===== src/rtl/p_serializer_27_bits.sv =====
// Parallel-in, serial-out transmitter, MSB first, one bit per clock, back-to-back frames.
// Latency: first bit the cycle after accept, frame_done WIDTH+1 cycles after accept.
// Backpressure: load_ready only while idle or on the last bit; load_data is held upstream until accepted.
module p_serializer_27_bits #(
  parameter int WIDTH = 27,
  localparam int CW = (WIDTH > 1) ? $clog2(WIDTH) : 1
) (
  input  logic             clk,
  input  logic             rst,
  input  logic             load_valid,
  input  logic [WIDTH-1:0] load_data,
  output logic             load_ready,
  output logic             ser_out,
  output logic             ser_valid,
  output logic             ser_last,
  output logic             frame_done
);

  typedef enum logic {
    IDLE,
    SHIFT
  } state_t;

  localparam logic [CW-1:0] CNT_MAX = CW'(WIDTH - 1);

  state_t           state_q, state_d;
  logic [WIDTH-1:0] shreg_q, shreg_d;
  logic [CW-1:0]    cnt_q, cnt_d;
  logic             last_bit;

  // Every output is decoded from registered state only, so load_ready has no path from load_valid.
  assign last_bit = (state_q == SHIFT) && (cnt_q == CNT_MAX);

  always_comb begin
    state_d    = state_q;
    shreg_d    = shreg_q;
    cnt_d      = cnt_q;
    load_ready = 1'b0;
    ser_out    = 1'b0;
    ser_valid  = 1'b0;
    ser_last   = 1'b0;

    case (state_q)
      IDLE: begin
        load_ready = 1'b1;
        if (load_valid) begin
          shreg_d = load_data;
          cnt_d   = '0;
          state_d = SHIFT;
        end
      end

      SHIFT: begin
        ser_out   = shreg_q[WIDTH-1];
        ser_valid = 1'b1;
        ser_last  = last_bit;
        if (last_bit) begin
          load_ready = 1'b1;
          cnt_d      = '0;
          if (load_valid) begin
            shreg_d = load_data;
          end else begin
            shreg_d = '0;
            state_d = IDLE;
          end
        end else begin
          shreg_d = {shreg_q[WIDTH-2:0], 1'b0};
          cnt_d   = cnt_q + 1'b1;
        end
      end

      default: begin
        state_d = IDLE;
        shreg_d = '0;
        cnt_d   = '0;
      end
    endcase
  end

  always_ff @(posedge clk) begin
    if (rst) begin
      state_q    <= IDLE;
      shreg_q    <= '0;
      cnt_q      <= '0;
      frame_done <= 1'b0;
    end else begin
      state_q    <= state_d;
      shreg_q    <= shreg_d;
      cnt_q      <= cnt_d;
      frame_done <= last_bit;
    end
  end

endmodule


===== config.mk =====
export PLATFORM = ihp-sg13g2
export DESIGN_NAME = p_serializer_27_bits
export DESIGN_NICKNAME = d
export VERILOG_FILES = /design/src/rtl/p_serializer_27_bits.sv
export SDC_FILE = /design/constraint.sdc
export NUM_CORES = 1
export LEC_CHECK = 0
export ABC_AREA = 1
export BUFFER_PORTS_ARGS = -buffer_cell sg13g2_buf_2
export CELL_PAD_IN_SITES_DETAIL_PLACEMENT = 0
export CELL_PAD_IN_SITES_GLOBAL_PLACEMENT = 1
export CORE_ASPECT_RATIO = 2
export CORE_MARGIN = 25
export CORE_UTILIZATION = 33
export CTS_CLUSTER_DIAMETER = 40
export DETAILED_ROUTE_END_ITERATION = 7
export PLACE_DENSITY_LB_ADDON = 0.1
export SLEW_MARGIN = 40
export SYNTH_ARGS = -nofsm -noshare
export SYNTH_HDL_FRONTEND = slang
export SYNTH_SLANG_ARGS = --single-unit

===== constraint.sdc =====
create_clock -name clk -period 1.7 [get_ports clk]
set_input_delay 0.425 -clock clk [delete_from_list [all_inputs] [get_ports clk]]
set_output_delay 0.425 -clock clk [all_outputs]
set_load 0.05 [all_outputs]

=== Word-level counts from Yosys, hierarchy flattened ===
Index checks and enable logic that the tools add are counted.

* Bits of input ports: 30
* Output and inout bits: 5
* Logic and storage cells: 24
* Bits in registers: 34

* Mux-type cells: 15
* Bitwise operators: 1
* Reduce and logical (&&, ||, !) cells: 1
* Eq/ne operators: 2
* Add/subtract/negate cells: 1

{| class="wikitable"
|+ Operators by type and width
! kind !! number
|-
| 2-to-1 mux 27 bit || 3
|-
| case mux 27 bit (2 select lines) || 1
|-
| 2-to-1 mux 5 bit || 2
|-
| case mux 5 bit (2 select lines) || 1
|-
| 2-to-1 mux 1 bit || 6
|-
| adder 5 x 1 -> 5 bit, second input constant || 1
|-
| equality test 5 bit, second input constant || 1
|-
| case mux 1 bit (2 select lines) || 2
|-
| inequality test 2 bit, second input constant || 1
|-
| logical AND 1 bit || 1
|-
| inverter 1 bit || 1
|}

=== Depth between registers and ports, before layout ===
Gate-level depths: netlist of run 1.

* Word-level depth: 4
* Depth in mapped cells: 9
* Gate-level depth less buffers: 8

=== Worst setup path before layout of run 1 ===
No wires, ideal clock.

* Kind: register to output
* Start: register state_q
* End: output port ser_out
* Path buffers: 3
* Setup slack: 0.307 ns
* Data arrival time: 0.968 ns
* Cell stages (with the launch flop): 6
* Data required time: 1.275 ns
* Cells stage by stage: dfrbpq_1 > buf_8 > buf_2 > buf_1 > nand2_1 > inv_1

* Longest elaborated chain between the ends: 1

{| class="wikitable"
|+ Ends and longest elaborated chain
! item !! RTL line !! source
|-
| from (decl) || 26 || <nowiki>state_t state_q, state_d;</nowiki>
|-
| from (signal assigned) || 87 || <nowiki>state_q <= state_d;</nowiki>
|-
| 2-to-1 mux 1 bit || 43 || <nowiki>case (state_q)</nowiki>
|-
| to (decl) || 13 || <nowiki>output logic ser_out,</nowiki>
|}

Every way passes these cells.

=== Worst setup path in the final report of run 1 ===
* Start: register cnt_q[1]
* End: output port load_ready

* Longest elaborated chain between the ends: 4

{| class="wikitable"
|+ Ends and longest elaborated chain
! item !! RTL line !! source
|-
| from (decl) || 28 || <nowiki>logic [CW-1:0] cnt_q, cnt_d;</nowiki>
|-
| from (signal assigned) || 89 || <nowiki>cnt_q <= cnt_d;</nowiki>
|-
| equality test 5 bit || 32 || <nowiki>assign last_bit = (state_q == SHIFT) && (cnt_q == CNT_MAX);</nowiki>
|-
| logical AND 1 bit || 32 ||
|-
| 2-to-1 mux 1 bit || 57 || <nowiki>if (last_bit) begin</nowiki>
|-
| case mux 1 bit (2 select lines) || 43 ||
|-
| to (decl) || 12 || <nowiki>output logic load_ready,</nowiki>
|}

Every way passes these cells.

==> results.md, run 1 <==
* DR WL/cell at 19.43 um
* Iter 0 DRT Violations at 57
* Critical path required time at 1.27 ns
* H-Tree Depth at 3
* Vias per cell at 4.755
* Combinational group share of total power at 10.7%
* Compound-Gate Fraction of Synth Area at 15.27%
* Critical Path AT at 0.96 ns
* Placed cell area at 0.004487 mm^2
* Total track usage at 4.514%
* Period utilization at 81.31%
* Seq pwr share at 57.8%
* Worst hold path type: reg -> reg
* Ys Warns at 1
* CP Launch Point: cnt_q[1]
* Grt ovf at 0
* Site Rows at 40
* Proportion of synthesized area in mux cells at 0%
* Largest net degree at the start of global routing at 9
* Tapcell Cnt at 0
* Simple-gate portion of the synthesized area at 27.21%
* Clock Skew at 0.003299 ns
* Max rail drop VDD at 4453 uV
* P_leak at 0.4273 uW
* Slew Limit Fails at 0
* Number of setup buffers added after CTS at 0
* Status: finished, final reports clean
* Routability cong. at 0.5038
* Critical path fanouts, max at 5
* CTS tree: built
* PwrDens at 427.8 mW/mm^2
* Max cap viols at 0
* Largest family of logic cells by synthesized area: simple AND/OR/NAND/NOR gates
* XOR/XNOR Fraction of Synth Area at 0.3690%
* Final nets at 430
* Initial core utilization at 34.09%
* Fin. Hold Viols at 0
* Die ar. at 0.02600 mm^2
* Final-report setup violation count at 0
* Sum of negative setup slack at 0 ns
* Most common cell after layout, fill and taps aside: inv_1
* Seq/Total Area, Yosys at 42.34%
* Core area at 0.01154 mm^2
* First-pass GRT wire length at 12.69 mm
* Dpl hpwl at 6.289 mm
* Part of the power in the clock network at 31.5%
* Crit path largest cell delay at 0.22 ns
* Final Cell Area at 0.004732 mm^2
* Port bufs at 34
* Min cycle time layout at 1.382 ns
* Critical-path cell list: nor2b_1, nand2_2, nand2_1, buf_2
* # hold bufs at CTS at 0
* P_sw at 382.1 uW
* Initial DRT Pass Iterations at 4
* Yosys cell types at 20
* IO Count at 35
* Setup crit end kind: output port
* Clock slew at reported path FFs at 0.03 ns
* Syn_area_per_cell at 12.61 um^2
* Remaining antenna violation count at 0
* R2R Path Start: state_q
* Net Sw Frac at 18.87%
* Clock buffer depth at 2
* Post-Syn Area at 0.003934 mm^2
* Commonest cells after routing, fill and taps aside: 68 x inv_1, 48 x a21oi_1, 38 x nand2_1
* Synth Instances at 312
* Worst hold start: cnt_q[2]
* #FFs+latches synth at 34
* Critical Path Slowest Stage Cell: dfrbpq_1
* Num CTS Buffers at 9
* Internal power at 1642 uW
* Die H at 204.4 um
* Final WL at 7.849 mm
* Clock Sinks at 34
* Die Wd at 127.2 um
* Later-pin clock latency in the skew report at 0.17 ns
* Slew HR at 91.50%
* Area added between synthesis and finish at 20.30%
* DR vias at 1,921
* Root buffer cell: buf_8
* Initial antenna violation count at 0
* Max-fanout violation count at 0
* Setup crit start kind: register
* Layout cell share with drive strength beyond 1 at 14.36%
* RSZ-0062 raised after global routing: false
* # DRC at 0
* Vias in the first global route at 2,018
* Critical path type: reg -> out
* Worst Tran Pin Value at 0.2131 ns
* Resized Gates After CTS at 0
* Ant diodes at 0
* Peak Freq at 0.7235 GHz
* Fill cell count at 820
==> worst max-delay path: cells and delay by family, from the launching register on <==
family        cells  cell delay [ns]
buf+inv           1             0.17
flops             1             0.22
simple gates      3             0.40
==> final timing paths <==
check        slack [ns]          to  cells past startpoint
max reg2reg        0.39  shreg_q[7]                      7
min                0.30    cnt_q[2]                      2
min reg2reg        0.30    cnt_q[2]                      2
max                0.32  load_ready                      4
==> cells in the mapped netlist <==
master / count / share of area (%)
nor2_1: 31 / 5.7
buf_2: 8 / 1.8
nand3_1: 30 / 6.9
a21oi_2: 10 / 3.7
nand4_1: 1 / 0.28
inv_1: 62 / 8.6
nand2_2: 2 / 0.55
o21ai_1: 1 / 0.23
nor2_2: 1 / 0.28
buf_8: 3 / 1.8
buf_1: 11 / 2.0
nor3_1: 1 / 0.23
tiehi: 1 / 0.18
nand2_1: 38 / 7.0
dfrbpq_1: 34 / 42
a21oi_1: 48 / 11
nor2b_1: 27 / 6.2
buf_4: 1 / 0.37
xor2_1: 1 / 0.37
a22oi_1: 1 / 0.28
==> final cells by class <==
type                       count  area [um^2]  share of cell area, %
clock inverter                 6        32.66                 0.6902
sequential                    34         1666                  35.20
clock buffer                   9        212.3                  4.486
tie                           34        246.8                  5.215
timing repair buffer          67        551.6                  11.66
multi-input combinational    192         1686                  35.62
inverter                      62        337.5                  7.132
==> power groups by stage <==
stage	Clock [uW]	Combinational (uW)	Sequential (uW)
6_report	637	218	1170
5_1_grt	691	252	1170
4_1_cts	652	221	1170
3_5_place_dp	0	220	1180
3_3_place_gp	0	219	1180
2_1_floorplan	0	157	1170
==> cells by family after synthesis <==
group           Yosys count
flops                    34
simple gates            131
compound gates           60
other cells               1
xor+xnor                  1
buf+inv                  85
==> metrics by stage <==
step / std cells / hold slack [ns] / setup WS, ns / utilization [%] / power, uW
2_1_floorplan: 345 / 0.2812 / 0.3075 / - / 1331
5_1_grt: 404 / 0.3242 / 0.1930 / 41.01 / 2116
4_1_cts: 404 / 0.3072 / 0.2602 / 41.01 / 2043
3_3_place_gp: 389 / 0.2996 / 0.3588 / 38.88 / 1398
6_report: 404 / 0.3050 / 0.3178 / 41.01 / 2024
3_5_place_dp: 389 / 0.2998 / 0.2884 / 38.88 / 1399
==> layer usage <==
metal,part of all wire [%],up-vias,wire length (um),track usage (%)
Metal5,0,-,0,0
Metal4,0.54,0,42,0
Metal3,42,8,3268,6.680
Metal2,58,787,4538,11.92
Metal1,-,1126,-,-
==> registers in the layout, indices dropped and copies added (netlist names) <==
register and cells:
state_q 1, frame_done 1, cnt_q 5, shreg_q 27
Power figures use the tool's default switching activity.
==> run 2: changes to the inputs <==
==> constraint.sdc (replaced) <==
create_clock -name clk -period 1.3 [get_ports clk]
set_input_delay 0.325 -clock clk [delete_from_list [all_inputs] [get_ports clk]]
set_output_delay 0.325 -clock clk [all_outputs]
set_load 0.05 [all_outputs]
==> run 2 against run 1 <==
- power is 32% higher
- clock skew hardly changed
- core utilization is 0.61 points higher
- final cell count is 0.74% higher
- register-to-register slack worse by 0.20 ns
- cell area is 1.5% higher
==> results.md, run 2 (synthesized netlist as in run 1, its figures left out) <==
* Status: finished, final reports clean
* Setup crit end kind: output port
* Peak Freq at 0.8286 GHz
* Fill cell count at 801 (-2.3%)
* Port bufs at 34 (unchanged)
* Remaining antenna violation count at 0 (unchanged)
* Worst hold path type: reg -> reg
* Min cycle time layout at 1.207 ns
* WP buf/inv at 4 (+3)
* Fin. Hold Viols at 0 (unchanged)
* Ant diodes at 0 (unchanged)
* PwrDens at 555.8 mW/mm^2 (+30%)
* Area added between synthesis and finish at 22.09%
* # DRC at 0 (unchanged)
* Critical path type: reg -> out
* DR vias at 2,008 (+4.5%)
* Area of the multi-input gates at 0.001689 mm^2 (+0.21%)
* Worst path top cell family by delay: buffers and inverters
* # hold bufs at CTS at 0 (unchanged)
* Final WL at 8.215 mm (+4.7%)
* RSZ-0062 raised after global routing: false
* Clock Sinks at 34 (unchanged)
* Critical-path cell list: buf_2, buf_2, nand2_1, inv_1, buf_2
* First-pass GRT wire length at 13.10 mm (+3.2%)
* Site Rows at 40 (unchanged)
* DRT Metal2 WL at 4.796 mm (+5.7%)
* Max-fanout violation count at 0 (unchanged)
* Clock slew at reported path FFs at 0.03 ns (about the same)
* DR WL/cell at 20.18 um (+3.9%)
* Root buffer cell: buf_8
* Max FFs per register at 27 (unchanged)
* P_leak at 0.4268 uW (-0.11%)
* Slew Limit Fails at 0 (unchanged)
* Max rail drop VDD at 6516 uV (+46%)
* Routability cong. at 0.4991 (-0.93%)
* Power consumption at 2669 uW (+32%)
* Final-report setup violation count at 0 (unchanged)
* Vias per cell at 4.934 (+3.8%)
* Critical path required time at 0.98 ns (-0.29 ns)
* H-Tree Depth at 3 (unchanged)
* Sum of negative setup slack at 0 ns (unchanged)
* Num CTS Buffers at 9 (unchanged)
* Die H at 204.4 um (unchanged)
* Setup crit start kind: register
* Period utilization at 92.83%
* Die ar. at 0.02600 mm^2 (unchanged)
* Layout cell share with drive strength beyond 1 at 17.20% (+2.8 points)
* CTS tree: built
* Initial DRT Pass Iterations at 4 (unchanged)
* Initial core utilization at 34.09% (unchanged)
* Max cap viols at 0 (unchanged)
* Biggest register: shreg_q
* Metal3 WL at 3.396 mm (+3.9%)
* Tapcell Cnt at 0 (unchanged)
* Top flop regs: shreg_q: 27 flops, cnt_q: 5 flops
* Dpl hpwl at 6.337 mm (+0.76%)
* Clock buffer depth at 2 (unchanged)
* Core area at 0.01154 mm^2 (unchanged)
* Later-pin clock latency in the skew report at 0.18 ns (about the same)
* IO Count at 35 (unchanged)
* Critical path fanouts, max at 8 (+3)
* Vias in the first global route at 2,072 (+2.7%)
* Crit path largest cell delay at 0.20 ns (-0.02 ns)
* Final nets at 433 (+0.70%)
* Critical Path Slowest Stage Cell: dfrbpq_1
* Total track usage at 4.721% (+0.21 points)
* Clock Skew at 0.003515 ns (+0.0002164 ns)
* Commonest cells after routing, fill and taps aside: 68 x inv_1, 48 x a21oi_1, 44 x buf_2
* Wire length on Metal4 at 22 um (-48%)
* Slew HR at 91.33% (-0.17 points)
* Register Area at 0.001666 mm^2 (unchanged)
* Worst Tran Pin Value at 0.2174 ns (+0.004262 ns)
* Crit path top cell by count: buf_2
* Grt ovf at 0 (unchanged)
* Initial antenna violation count at 0 (unchanged)
* Most common cell after layout, fill and taps aside: inv_1
* Die Wd at 127.2 um (unchanged)
* Critical Path AT at 0.88 ns (-0.08 ns)
* Largest net degree at the start of global routing at 9 (unchanged)
* Iter 0 DRT Violations at 128 (+120%)
==> run 2: cell types whose count changed in the layout (fill, tap and decap cells not counted) <==
cell / previous run / this run
nor2b_1: 27 / 26
buf_2: 36 / 44
nor2b_2: 0 / 1
buf_8: 9 / 10
buf_1: 31 / 23
buf_4: 0 / 2
==> run 2: worst register-to-register path, delay by kind of cell (launching register included) <==
kind,cells,stage delay (ns)
buf+inv,3,0.31
flops,1,0.18
simple gates,7,0.50
==> run 2: worst paths after layout <==
kind         cells after the start  slack, ns  startpoint  endpoint
max                              5       0.09     state_q   ser_out
min                              2       0.31    cnt_q[2]  cnt_q[2]
max reg2reg                     10       0.19    cnt_q[2]  cnt_q[4]
min reg2reg                      2       0.31    cnt_q[2]  cnt_q[2]
==> run 2: power breakdown <==
group	internal [uW]	total [uW]	switching [uW]
Combinational	130	296	165
Sequential	1500	1530	25.3
Clock	521	845	324
Total	2150	2670	514
==> run 2: routing by layer <==
metal / up-vias / GRT usage (%) / part of all wire, %
Metal1: 1139 / - / -
Metal3: 8 / 6.930 / 41
Metal5: - / 0 / 0
Metal4: 0 / 0 / 0.27
Metal2: 861 / 12.54 / 58
==> run 2: final cells by class <==
| type | count | area share [%] |
|---|---|---|
| multi-input cells | 192 | 35.17 |
| repair buffers | 70 | 12.88 |
| flip-flops and latches | 34 | 34.68 |
| inverters | 62 | 7.027 |
| clock buffers | 9 | 4.420 |
| tie cells | 34 | 5.138 |
| clock inverters | 6 | 0.6800 |
==> run 2: through the flow <==
| step | area (um^2) | cells | setup WS [ns] | hold slack, ns | utilization, % |
|---|---|---|---|---|---|
| CTS | 4797 | 407 | 0.01972 | 0.3101 | 41.57 |
| floorplan | 4173 | 345 | 0.007450 | 0.2812 | - |
| finish | 4803 | 407 | 0.09315 | 0.3106 | 41.62 |
| global placement | 4543 | 391 | 0.1342 | 0.3009 | 39.37 |
| detailed placement | 4543 | 391 | 0.1435 | 0.3012 | 39.37 |
| global route | 4803 | 407 | 0.005050 | 0.3244 | 41.62 |
==> run 2: what timing repair did <==
item / 4_1_cts / 5_1_grt
setup buffers: 1 / 0
pin swaps: 1 / 0
gates cloned: 0 / 0
endpoints found under the setup margin: 1 / 2
gates resized for setup: 0 / 2
==> run 3: changes to the inputs <==
--- a/config.mk
+++ b/config.mk
@@ -9,10 +9,11 @@
 export BUFFER_PORTS_ARGS = -buffer_cell sg13g2_buf_2
 export CELL_PAD_IN_SITES_DETAIL_PLACEMENT = 0
 export CELL_PAD_IN_SITES_GLOBAL_PLACEMENT = 1
-export CORE_ASPECT_RATIO = 2
+export CORE_ASPECT_RATIO = 0.9
 export CORE_MARGIN = 25
 export CORE_UTILIZATION = 33
 export CTS_CLUSTER_DIAMETER = 40
+export CTS_CLUSTER_SIZE = 6
 export DETAILED_ROUTE_END_ITERATION = 7
 export PLACE_DENSITY_LB_ADDON = 0.1
 export SLEW_MARGIN = 40
==> run 3 against run 2 <==
- critical path depth rose by 2
- final cell count is 0.49% higher
- combinational power down 1%
- global-route usage is 0.33 points lower
- clock power fell by 36%
- sequential share of layout area is 0.19 points higher
- largest cell class unchanged
- sequential power about the same
- setup slack improved by 0.00082 ns
- cell area shrank 0.34%
- critical endpoint is now ser_last
- count of clock-buffer cells in the layout unchanged
- sequential cell count unchanged
- via count fell by 1.3%
- highest routed layer unchanged
==> results.md, run 3 (synthesized netlist as in run 1, its figures left out) <==
* Status: finished, final reports clean
* Vias in the first global route at 2,069 (-0.14%)
* Hold path cells at 2 (unchanged)
* Area added between synthesis and finish at 21.68%
* Worst Tran Pin Value at 0.1937 ns (-0.02373 ns)
* Net Sw Frac at 19.59% (+0.32 points)
* P_leak at 0.4355 uW (+2.0%)
* Reg2reg path depth at 12 (+2)
* Critical path required time at 0.98 ns (about the same)
* Clock slew at reported path FFs at 0.04 ns (about the same)
* Die H at 153.6 um (-25%)
* Initial core utilization at 33.74% (-0.35 points)
* Die Wd at 165.1 um (+30%)
* Clock buffer depth at 2 (unchanged)
* Vias per cell at 4.846 (-1.8%)
* Total track usage at 4.393% (-0.33 points)
* Max rail drop VDD at 6203 uV (-4.8%)
* Routability cong. at 0.4554 (-8.8%)
* DR WL/cell at 19.22 um (-4.8%)
* Max Used Layer: Metal4
* Dpl hpwl at 6.001 mm (-5.3%)
* CTS tree: built
* Combinational group share of total power at 12.4% (+1.3 points)
* First-pass GRT wire length at 12.51 mm (-4.5%)
* Ant diodes at 0 (unchanged)
* Critical Path AT at 0.88 ns (about the same)
* Slew HR at 92.28% (+0.95 points)
* Tapcell Cnt at 0 (unchanged)
* Worst setup margin at 0.09397 ns (+0.0008247 ns)
* Port bufs at 34 (unchanged)
* Internal power at 1899 uW (-12%)
* Sum of negative setup slack at 0 ns (unchanged)
* Seq pwr share at 64.6% (+7.3 points)
* Min cycle time layout at 1.206 ns (-0.0008247 ns)
* Part of the power in the clock network at 23.0% (-8.7 points)
* Max FFs per register at 27 (unchanged)
* Site Rows at 27 (-33%)
* Wire length on Metal4 at 55 um (+150%)
* Layout cell share with drive strength beyond 1 at 17.11% (-0.084 points)
* Post-layout util at 41.05% (-0.57 points)
* Commonest cells after routing, fill and taps aside: 68 x inv_1, 48 x a21oi_1, 37 x nand2_1, 37 x buf_2, 34 x tiehi
* DRT Metal2 WL at 4.295 mm (-10%)
* H-Tree Depth at 3 (unchanged)
* Final-report setup violation count at 0 (unchanged)
* Pre-CTS setup slack at 0.09369 ns (-0.04981 ns)
* Biggest register: shreg_q
* Remaining antenna violation count at 0 (unchanged)
* Fin. Hold Viols at 0 (unchanged)
* Clock Sinks at 34 (unchanged)
* Worst hold path type: in -> reg
* Initial DRT Pass Iterations at 4 (unchanged)
* Peak Freq at 0.8292 GHz (about the same)
* IO Count at 35 (unchanged)
* Root buffer cell: buf_4
* Period utilization at 92.77% (about the same)
* # DRC at 0 (unchanged)
* Setup crit start kind: register
* Critical path type: reg -> out
* Final nets at 435 (+0.46%)
* Hold slack final at 0.2845 ns (-0.02613 ns)
* DR vias at 1,982 (-1.3%)
* Iter 0 DRT Violations at 85 (-34%)
* Largest net degree at the start of global routing at 9 (unchanged)
* Final WL at 7.861 mm (-4.3%)
* Num CTS Buffers at 9 (unchanged)
* Top flop regs: shreg_q: 27 flops, cnt_q: 5 flops
* Later-pin clock latency in the skew report at 0.22 ns (+0.04 ns)
* Die ar. at 0.02535 mm^2 (-2.5%)
* P_sw at 462.7 uW (-10%)
* Initial antenna violation count at 0 (unchanged)
* Clock Skew at 0.003628 ns (+0.0001125 ns)
* Critical path fanouts, max at 3 (-5)
* PwrDens at 493.5 mW/mm^2 (-11%)
* Setup crit end kind: output port
* Max-fanout violation count at 0 (unchanged)
* Slew Limit Fails at 0 (unchanged)
* Max cap viols at 0 (unchanged)
* Metal3 WL at 3.510 mm (+3.4%)
* Grt ovf at 0 (unchanged)
* Most common cell after layout, fill and taps aside: inv_1
* Core area at 0.01166 mm^2 (+1.0%)
* # hold bufs at CTS at 0 (unchanged)
## run 3: changes by cell type in the layout (fill, tap and decap cells not counted), sizes merged
| cell | previous run | this run |
|---|---|---|
| buf | 79 | 81 |
## run 3: path summary, 6_finish.rpt
kind         startpoint          end  slack [ns]
max reg2reg    cnt_q[2]  shreg_q[11]        0.15
min                 rst      state_q        0.28
max            cnt_q[2]     ser_last        0.09
min reg2reg  shreg_q[0]   shreg_q[0]        0.31
## run 3: power groups by stage
stage | clock network [uW] | registers [uW] | logic [uW]
final | 544 | 1530 | 292
after global routing | 616 | 1530 | 336
after CTS | 573 | 1520 | 292
after detailed placement | 0 | 1540 | 291
after global placement | 0 | 1540 | 290
after floorplan | 0 | 1540 | 205
## run 3: worst max-delay path: stages, from the launching register on
cell and delay (ns):
dfrbpq_2 0.20, inv_1 0.06, nand2_2 0.05, nor2_2 0.07
nand2_2 0.06, buf_4 0.08, inv_1 0.05, buf_8 0.09
## run 3: layout make-up
cell class	count	area (um^2)
clock buffer	9	130.6
clock inverter	6	32.66
fill	806	6873
inverter	62	337.5
multi-input combinational	192	1693
sequential	34	1669
tie	34	246.8
timing repair buffer	72	676.8
## run 3: repair_timing
item	4_1_cts	5_1_grt
setup buffers	2	3
endpoints found under the hold margin	0	0
setup endpoints to repair	2	15
pin swaps	1	2
resized for setup	0	11
## run 3: per-layer routing
| layer | up-vias | track usage [%] |
|---|---|---|
| Metal1 | 1138 | - |
| Metal2 | 830 | 10.26 |
| Metal3 | 14 | 7.557 |
| Metal4 | 0 | 0 |
| Metal5 | - | 0 |
## run 3: through the flow
step | std cells | total power [uW] | cell area [um^2]
global route | 409 | 2483 | 4786
finish | 409 | 2362 | 4786
detailed placement | 389 | 1833 | 4521
floorplan | 345 | 1741 | 4173
CTS | 406 | 2390 | 4708
global placement | 389 | 1830 | 4521
